==> config.mk <==
export PLATFORM = ihp-sg13g2
export DESIGN_NAME = z88_ps2_kbd
export DESIGN_NICKNAME = d
export VERILOG_FILES = /design/src/rtl/z88_kbd_pkg.sv /design/src/rtl/z88_ps2_keymap.sv /design/src/rtl/z88_ps2_kbd.sv
export SDC_FILE = /design/constraint.sdc
export NUM_CORES = 1
export LEC_CHECK = 0
export BUFFER_PORTS_ARGS = -buffer_cell sg13g2_buf_2
export CAP_MARGIN = 20
export CORE_ASPECT_RATIO = 1.2
export CORE_UTILIZATION = 35
export DETAILED_ROUTE_END_ITERATION = 10
export GPL_TIMING_DRIVEN = 0
export PLACE_DENSITY_LB_ADDON = 0.15
export SETUP_SLACK_MARGIN = 0.5
export SYNTH_ARGS = -nofsm -noshare
export SYNTH_HDL_FRONTEND = slang
export SYNTH_HIERARCHICAL = 1
export SYNTH_SLANG_ARGS = --single-unit
==> constraint.sdc <==
create_clock -name clk -period 2.8 [get_ports clk]
set_input_delay 0.42 -clock clk [delete_from_list [all_inputs] [get_ports clk]]
set_output_delay 0.42 -clock clk [all_outputs]
set_load 0.02 [all_outputs]
==> src/rtl/z88_kbd_pkg.sv <==
// rtl/z88_kbd_pkg.sv - shared constants, keymap entry type and receiver states for the Z88 PS/2 keyboard front-end
package z88_kbd_pkg;

  // PS/2 set-2 prefix and special bytes
  localparam logic [7:0] PS2_EXT   = 8'hE0;
  localparam logic [7:0] PS2_BRK   = 8'hF0;
  localparam logic [7:0] PS2_PAUSE = 8'hE1;
  localparam logic [7:0] PS2_BAT   = 8'hAA;
  localparam logic [7:0] PS2_ACK   = 8'hFA;
  localparam logic [7:0] PS2_ECHO  = 8'hEE;
  localparam logic [7:0] PS2_OVR0  = 8'h00;
  localparam logic [7:0] PS2_OVR1  = 8'hFF;

  // Bytes to swallow after a Pause prefix (E1 14 77 E1 F0 14 F0 77)
  localparam logic [2:0] PAUSE_SKIP = 3'd7;

  typedef struct packed {
    logic       hit;
    logic [2:0] row;
    logic [2:0] col;
  } keymap_entry_t;

  typedef enum logic [1:0] {
    RX_IDLE,
    RX_DATA,
    RX_PARITY,
    RX_STOP
  } rx_state_t;

  // Build a mapped keymap entry from a row/column pair
  function automatic keymap_entry_t km(input int unsigned r, input int unsigned c);
    keymap_entry_t e;
    e.hit = 1'b1;
    e.row = r[2:0];
    e.col = c[2:0];
    return e;
  endfunction

endpackage

==> src/rtl/z88_ps2_keymap.sv <==
// rtl/z88_ps2_keymap.sv - combinational {ext,scancode} to Z88 matrix row/column table
module z88_ps2_keymap
  import z88_kbd_pkg::*;
(
  input  logic [8:0]    key_i,
  output keymap_entry_t entry_o
);

  // One entry per Z88 key; bit 8 of key_i is the E0 extended flag
  always_comb begin
    entry_o = '0;
    case (key_i)
      // row 0: digits 1-8
      9'h016: entry_o = km(0, 0);
      9'h01E: entry_o = km(0, 1);
      9'h026: entry_o = km(0, 2);
      9'h025: entry_o = km(0, 3);
      9'h02E: entry_o = km(0, 4);
      9'h036: entry_o = km(0, 5);
      9'h03D: entry_o = km(0, 6);
      9'h03E: entry_o = km(0, 7);
      // row 1: 9 0 - = \ DEL Q W
      9'h046: entry_o = km(1, 0);
      9'h045: entry_o = km(1, 1);
      9'h04E: entry_o = km(1, 2);
      9'h055: entry_o = km(1, 3);
      9'h05D: entry_o = km(1, 4);
      9'h066: entry_o = km(1, 5);
      9'h015: entry_o = km(1, 6);
      9'h01D: entry_o = km(1, 7);
      // row 2: E R T Y U I O P
      9'h024: entry_o = km(2, 0);
      9'h02D: entry_o = km(2, 1);
      9'h02C: entry_o = km(2, 2);
      9'h035: entry_o = km(2, 3);
      9'h03C: entry_o = km(2, 4);
      9'h043: entry_o = km(2, 5);
      9'h044: entry_o = km(2, 6);
      9'h04D: entry_o = km(2, 7);
      // row 3: [ ] TAB ESC ENTER ; ' ,
      9'h054: entry_o = km(3, 0);
      9'h05B: entry_o = km(3, 1);
      9'h00D: entry_o = km(3, 2);
      9'h076: entry_o = km(3, 3);
      9'h05A: entry_o = km(3, 4);
      9'h04C: entry_o = km(3, 5);
      9'h052: entry_o = km(3, 6);
      9'h041: entry_o = km(3, 7);
      // row 4: Z X C V S A D F
      9'h01A: entry_o = km(4, 0);
      9'h022: entry_o = km(4, 1);
      9'h021: entry_o = km(4, 2);
      9'h02A: entry_o = km(4, 3);
      9'h01B: entry_o = km(4, 4);
      9'h01C: entry_o = km(4, 5);
      9'h023: entry_o = km(4, 6);
      9'h02B: entry_o = km(4, 7);
      // row 5: G H J K L B N M
      9'h034: entry_o = km(5, 0);
      9'h033: entry_o = km(5, 1);
      9'h03B: entry_o = km(5, 2);
      9'h042: entry_o = km(5, 3);
      9'h04B: entry_o = km(5, 4);
      9'h032: entry_o = km(5, 5);
      9'h031: entry_o = km(5, 6);
      9'h03A: entry_o = km(5, 7);
      // row 6: . / pound(`) UP LSHIFT RSHIFT SPACE CAPS
      9'h049: entry_o = km(6, 0);
      9'h04A: entry_o = km(6, 1);
      9'h00E: entry_o = km(6, 2);
      9'h175: entry_o = km(6, 3);
      9'h012: entry_o = km(6, 4);
      9'h059: entry_o = km(6, 5);
      9'h029: entry_o = km(6, 6);
      9'h058: entry_o = km(6, 7);
      // row 7: LEFT RIGHT DOWN HELP(F1) INDEX(F2) MENU(F3) DIAMOND(LCTRL) SQUARE(LALT)
      9'h16B: entry_o = km(7, 0);
      9'h174: entry_o = km(7, 1);
      9'h172: entry_o = km(7, 2);
      9'h005: entry_o = km(7, 3);
      9'h006: entry_o = km(7, 4);
      9'h004: entry_o = km(7, 5);
      9'h014: entry_o = km(7, 6);
      9'h011: entry_o = km(7, 7);
      default: entry_o = '0;
    endcase
  end

endmodule

==> src/rtl/z88_ps2_kbd.sv <==
// rtl/z88_ps2_kbd.sv - PS/2 set-2 receiver and decoder producing the 64-bit Z88 key matrix (option: PS2_TIMEOUT_EN)
module z88_ps2_kbd
  import z88_kbd_pkg::*;
#(
  parameter int unsigned FILTER_LEN  = 8,
  parameter int unsigned TIMEOUT_CYC = 100000
) (
  input  logic        rst,
  input  logic        clk,
  input  logic        ps2_clk,
  input  logic        ps2_data,
  output logic [63:0] kb_matrix,
  output logic        scan_vld,
  output logic [7:0]  scan_code,
  output logic        scan_err
);

  localparam int unsigned FW = $clog2(FILTER_LEN + 1);
  localparam logic [FW-1:0] F_LAST = FW'(FILTER_LEN - 1);

  // The timeout counter is 17 bits wide; refuse values it cannot reach
  if (TIMEOUT_CYC < 2 || TIMEOUT_CYC > 131071) begin : g_to_range
    $error("TIMEOUT_CYC out of range for 17-bit counter");
  end

  logic            clk_s1_q, clk_s2_q, dat_s1_q, dat_s2_q;
  logic            filt_q, filt_d;
  logic [FW-1:0]   fcnt_q, fcnt_d;
  logic            fall;

  rx_state_t       state_q, state_d;
  logic [2:0]      bitcnt_q, bitcnt_d;
  logic [7:0]      shift_q, shift_d;
  logic            par_q, par_d;
  logic            vld_q, vld_d;
  logic            err_q, err_d;
  logic [7:0]      code_q, code_d;

  logic            ext_q, ext_d;
  logic            brk_q, brk_d;
  logic [2:0]      pause_q, pause_d;
  logic [63:0]     kb_q, kb_d;
  keymap_entry_t   entry;

`ifdef PS2_TIMEOUT_EN
  localparam logic [16:0] TO_LAST = 17'(TIMEOUT_CYC - 1);
  logic [16:0]     to_q, to_d;
`endif

  // Two-flop synchronisers; lines idle high
  always_ff @(posedge clk or posedge rst) begin
    if (rst) begin
      clk_s1_q <= 1'b1;
      clk_s2_q <= 1'b1;
      dat_s1_q <= 1'b1;
      dat_s2_q <= 1'b1;
    end else begin
      clk_s1_q <= ps2_clk;
      clk_s2_q <= clk_s1_q;
      dat_s1_q <= ps2_data;
      dat_s2_q <= dat_s1_q;
    end
  end

  // Glitch filter: accept a new ps2_clk level after FILTER_LEN differing samples; flag falls
  always_comb begin
    filt_d = filt_q;
    fcnt_d = '0;
    fall   = 1'b0;
    if (clk_s2_q != filt_q) begin
      if (fcnt_q == F_LAST) begin
        filt_d = clk_s2_q;
        fall   = filt_q;
      end else begin
        fcnt_d = fcnt_q + 1'b1;
      end
    end
  end

  // Receiver next state: frame is start, 8 data LSB first, odd parity, stop
  always_comb begin
    state_d  = state_q;
    bitcnt_d = bitcnt_q;
    shift_d  = shift_q;
    par_d    = par_q;
    vld_d    = 1'b0;
    err_d    = 1'b0;
    code_d   = code_q;
    if (fall) begin
      case (state_q)
        RX_IDLE: begin
          if (!dat_s2_q) begin
            state_d  = RX_DATA;
            bitcnt_d = 3'd0;
          end
        end
        RX_DATA: begin
          shift_d  = {dat_s2_q, shift_q[7:1]};
          bitcnt_d = bitcnt_q + 3'd1;
          if (bitcnt_q == 3'd7) state_d = RX_PARITY;
        end
        RX_PARITY: begin
          par_d   = dat_s2_q;
          state_d = RX_STOP;
        end
        RX_STOP: begin
          if (dat_s2_q && (^{shift_q, par_q})) begin
            vld_d  = 1'b1;
            code_d = shift_q;
          end else begin
            err_d = 1'b1;
          end
          state_d = RX_IDLE;
        end
        default: state_d = RX_IDLE;
      endcase
    end
`ifdef PS2_TIMEOUT_EN
    to_d = to_q + 17'd1;
    if (state_q == RX_IDLE || fall) begin
      to_d = '0;
    end else if (to_q == TO_LAST) begin
      to_d    = '0;
      state_d = RX_IDLE;
      err_d   = 1'b1;
    end
`endif
  end

  z88_ps2_keymap u_keymap (
    .key_i   ({ext_q, code_q}),
    .entry_o (entry)
  );

  // Decoder: prefix tracking and matrix update, one cycle after each received byte
  always_comb begin
    kb_d    = kb_q;
    ext_d   = ext_q;
    brk_d   = brk_q;
    pause_d = pause_q;
    if (err_q) begin
      ext_d = 1'b0;
      brk_d = 1'b0;
    end else if (vld_q) begin
      if (pause_q != 3'd0) begin
        pause_d = pause_q - 3'd1;
      end else begin
        case (code_q)
          PS2_EXT:   ext_d   = 1'b1;
          PS2_BRK:   brk_d   = 1'b1;
          PS2_PAUSE: pause_d = PAUSE_SKIP;
          PS2_BAT, PS2_ACK, PS2_ECHO: ;
          PS2_OVR0, PS2_OVR1: begin
            kb_d  = '1;
            ext_d = 1'b0;
            brk_d = 1'b0;
          end
          default: begin
            if (entry.hit) kb_d[{entry.row, entry.col}] = brk_q;
            ext_d = 1'b0;
            brk_d = 1'b0;
          end
        endcase
      end
    end
  end

  // State registers for filter, receiver and decoder
  always_ff @(posedge clk or posedge rst) begin
    if (rst) begin
      filt_q   <= 1'b1;
      fcnt_q   <= '0;
      state_q  <= RX_IDLE;
      bitcnt_q <= '0;
      shift_q  <= '0;
      par_q    <= 1'b0;
      vld_q    <= 1'b0;
      err_q    <= 1'b0;
      code_q   <= '0;
      ext_q    <= 1'b0;
      brk_q    <= 1'b0;
      pause_q  <= '0;
      kb_q     <= '1;
`ifdef PS2_TIMEOUT_EN
      to_q     <= '0;
`endif
    end else begin
      filt_q   <= filt_d;
      fcnt_q   <= fcnt_d;
      state_q  <= state_d;
      bitcnt_q <= bitcnt_d;
      shift_q  <= shift_d;
      par_q    <= par_d;
      vld_q    <= vld_d;
      err_q    <= err_d;
      code_q   <= code_d;
      ext_q    <= ext_d;
      brk_q    <= brk_d;
      pause_q  <= pause_d;
      kb_q     <= kb_d;
`ifdef PS2_TIMEOUT_EN
      to_q     <= to_d;
`endif
    end
  end

  assign kb_matrix = kb_q;
  assign scan_vld  = vld_q;
  assign scan_code = code_q;
  assign scan_err  = err_q;

endmodule

==> flow_summary.ini <==
[status]
result_of_the_run = finished with violations
failed_checks = max-fanout violations

[clocking]
tritoncts.num_buffers = 17
cts-root-to-sink-buffers = 2
cts_tree = built
htreeDepth = 4
cts.reportedPaths.clkPinSlew_ns = 0.03
numClockSinks = 102
cts_root_buffer = sg13g2_buf_8
clk_latency_ns = 0.30

[route]
route.antenna.remaining_nets = 0
wl_per_cell_um = 30.7
first_pass_iters = 5
route.final.wire_length_um = 34600
drc_violations_left = 0
route.vias.total = 7544
drt_iter0_drc = 618
route.detailed.vias_per_inst = 6.68

[critical_path]
cpMaxStageDelayCell = sg13g2_dfrbpq_2
worstPathMaxFanout = 8
reg2reg_slack_ns = 0.45
worstSetupPathType = flop to flop
critical_path_sink_type = flop
family_of_cells_with_the_greatest_summed_delay_on_the_critical_path = simple AND/OR/NAND/NOR gates
worst_r2r_path_depth = 19
cpMostUsedCell = sg13g2_buf_16
end_of_the_worst_register_to_register_path = kb_matrix[20]
crit_path_cell_trace = buf_16 > buf_16 > buf_16 > buf_16 > nor2b_2 > nor2b_2 > o21ai_1 > nand4_1 > buf_4 > nor4_2 > nand4_1 > buf_8 > buf_1 > nor2_2 > nand2_2 > buf_1 > o21ai_1 > and3_1 > o21ai_1
timing.critical_path.from_type = flop
worst_path_required_time_ns = 2.98
rr_startpoint = scan_code[0]
worstPathBufferInverterCount = 8
setup.worst_path.start = scan_code[0]
worst-endpoint-arrival_ns = 2.53
critical-path-max-stage-delay_ns = 0.21

[placed_design]
post-place-cells = 1026
gpl.final_weighted_congestion = 0.470
placedInstanceArea_um2 = 14400
hpwlAfterDp_um = 24800
dp_worst_setup_slack_ns = -0.341
io_buffer_count = 77

[worst_hold_path]
min_delay_path_depth = 0
timing.hold.worst.class = flop to flop
hold_crit_endpoint = clk_s2_q
worstHoldStart = clk_s1_q

[synthesis]
yosys_most_used_dff = sg13g2_dfrbpq_1
yosys.area_share.xor_xnor_pct = 1.99
mean_cell_area_of_the_mapped_netlist_um2 = 15.1
synth.lib_cells_used.distinct = 35
ys_ff_latch = 102
synth.yosys.seq_area_share_pct = 38.1
synth_warnings = 4
main_combinational_cell_family_by_area_after_synthesis = simple AND/OR/NAND/NOR gates
post_synth_and_or_nand_nor_area_fraction_pct = 29.4
syn-instance-count = 869
compound_gate_fraction_of_synth_area_pct = 13.8
syn_nets = 873
yosys-mux-area-fraction_pct = 2.63
mappedNetlistArea_um2 = 13100

[grt]
global_route.overflow_total = 0
gr-usage-all-layers_pct = 8.61
grt_pass1_wl_um = 51300
antenna_found_initial = 0
first_global_vias = 7294
grt_start_max_net_pins = 17

[timing]
max_slew_margin_pct = 77.8
achievable-frequency_ghz = 0.426
pins_over_their_fanout_limit = 1
timing.final.ws_setup_ns = 0.451
period_share_pct = 83.9
worst_hold_slack_ns = 0.195
timing_worst_slew_pin_value_ns = 0.556
finalHoldViolations = 0
drv_slew = 0
min_period_ns = 2.35
setup_repair_after_global_routing_missed_its_margin = yes
report.final.setup_viol = 0
clock_skew_ns = 0.00561

[floorplanning]
die_h_um = 247
rows = 55
die_footprint_um2 = 52400
die-width_um = 212
design.portCount = 78
initial_utilization_pct = 35.8
core-area_um2 = 36600
tapCellCount = 0

[power_and_ir_drop]
p_leak_nw = 1360
cellPowerDensity_nw_per_um2 = 204
vdd.ir_drop.worst_mv = 3.68

[final_layout]
drive_gt1_share_pct = 24.0
fin_nets = 1125
area_delta_synth_final_pct = 28.3
antennaDiodeCount = 0
finish.instance_area_um2 = 16800
finish.utilization_pct = 46.0
layoutNonFillerInstCount = 1129

[job]
max-cap-violations = 0
## report_power, final
group | total, mW | switching, mW | internal (mW)
combinational | 0.0669 | 0.0418 | 0.0249
sequential | 2.02 | 0.0140 | 2.01
clock | 1.34 | 0.476 | 0.867
## final cells by class
| type | count | area [um2] |
|---|---|---|
| fillers | 2195 | 19800 |
| clock inverters | 10 | 54.4 |
| multi-input cells | 597 | 6390 |
| repair buffers | 233 | 2410 |
| inverters | 78 | 428 |
| flip-flops and latches | 102 | 5010 |
| clock buffers | 17 | 749 |
| plain buffers | 92 | 1800 |
## registers in the layout, indices dropped and copies added, names as in the netlist
register   cells
bitcnt_q       3
brk_q          1
clk_s1_q       1
clk_s2_q       1
dat_s1_q       1
dat_s2_q       1
ext_q          1
fcnt_q         4
filt_q         1
kb_matrix     64
par_q          1
pause_q        3
scan_code      8
scan_err       1
scan_vld       1
shift_q        8
state_q        2
## cells in the mapped netlist (all sizes together) (19+ instances only)
cell	instances	area, um2
nor2	41	298
buf	92	1440
nor3	21	212
o21ai	160	1450
nand4	84	914
inv	78	425
nor2b	28	269
nand3	19	172
and3	67	851
mux2	19	345
dfrbpq	102	5000
nand2	34	261
## stage by stage
stage,power (mW),TNS [ns]
CTS,3.46,0
finish,3.43,0
floorplan,2.08,0
global route,3.52,0
global placement,2.10,0
detailed placement,2.11,-11.99
## worst max path at each step
stage                          to  slack [ns]  cells past startpoint
floorplan           kb_matrix[26]        0.76                     13
global placement    kb_matrix[24]        0.19                     13
detailed placement   kb_matrix[2]       -0.34                     16
CTS                  kb_matrix[5]        0.50                     19
global route         kb_matrix[8]        0.35                     21
finish              kb_matrix[20]        0.45                     19
## routing by layer
metal | up-vias | track usage, % | wire, um
Metal5 | - | 0 | 30
Metal4 | 6 | 1.06 | 3470
Metal3 | 425 | 12.9 | 14500
Metal2 | 3439 | 21.5 | 16600
Metal1 | 3674 | - | -
## cells in the final DEF, fill, tap and decap left out, types with 7 or more instances in the layout
| cell | instances |
|---|---|
| sg13g2_nand2_2 | 7 |
| sg13g2_dfrbpq_1 | 94 |
| sg13g2_nor2b_1 | 17 |
| sg13g2_dfrbpq_2 | 8 |
| sg13g2_xnor2_1 | 14 |
| sg13g2_nor3_1 | 16 |
| sg13g2_nor2_1 | 36 |
| sg13g2_buf_16 | 30 |
| sg13g2_and4_1 | 16 |
| sg13g2_mux2_1 | 19 |
| sg13g2_a22oi_1 | 14 |
| sg13g2_buf_2 | 104 |
| sg13g2_and3_1 | 67 |
| sg13g2_buf_4 | 30 |
| sg13g2_buf_8 | 57 |
| sg13g2_nand2b_1 | 14 |
| sg13g2_nor2b_2 | 11 |
| sg13g2_nand2_1 | 27 |
| sg13g2_inv_1 | 86 |
| sg13g2_nand3b_1 | 8 |
| sg13g2_buf_1 | 121 |
| sg13g2_nand4_1 | 84 |
| sg13g2_nor4_2 | 7 |
| sg13g2_and2_1 | 12 |
| sg13g2_o21ai_1 | 160 |
| sg13g2_nand3_1 | 19 |
| sg13g2_a21oi_1 | 8 |
## what timing repair did
action	in CTS	in global routing
gates cloned	0	0
hold buffers	0	0
setup buffers	28	48
pin swaps	22	60
resized for setup	91	70
setup endpoints to repair	64	64
## cell families after synthesis
family                 after synthesis
AO/OA/AOI/OAI                      192
XOR/XNOR                            18
buffers and inverters              170
flip-flops                         102
multiplexers                        19
AND/OR/NAND/NOR                    368
(Power assumes the default switching activity.)
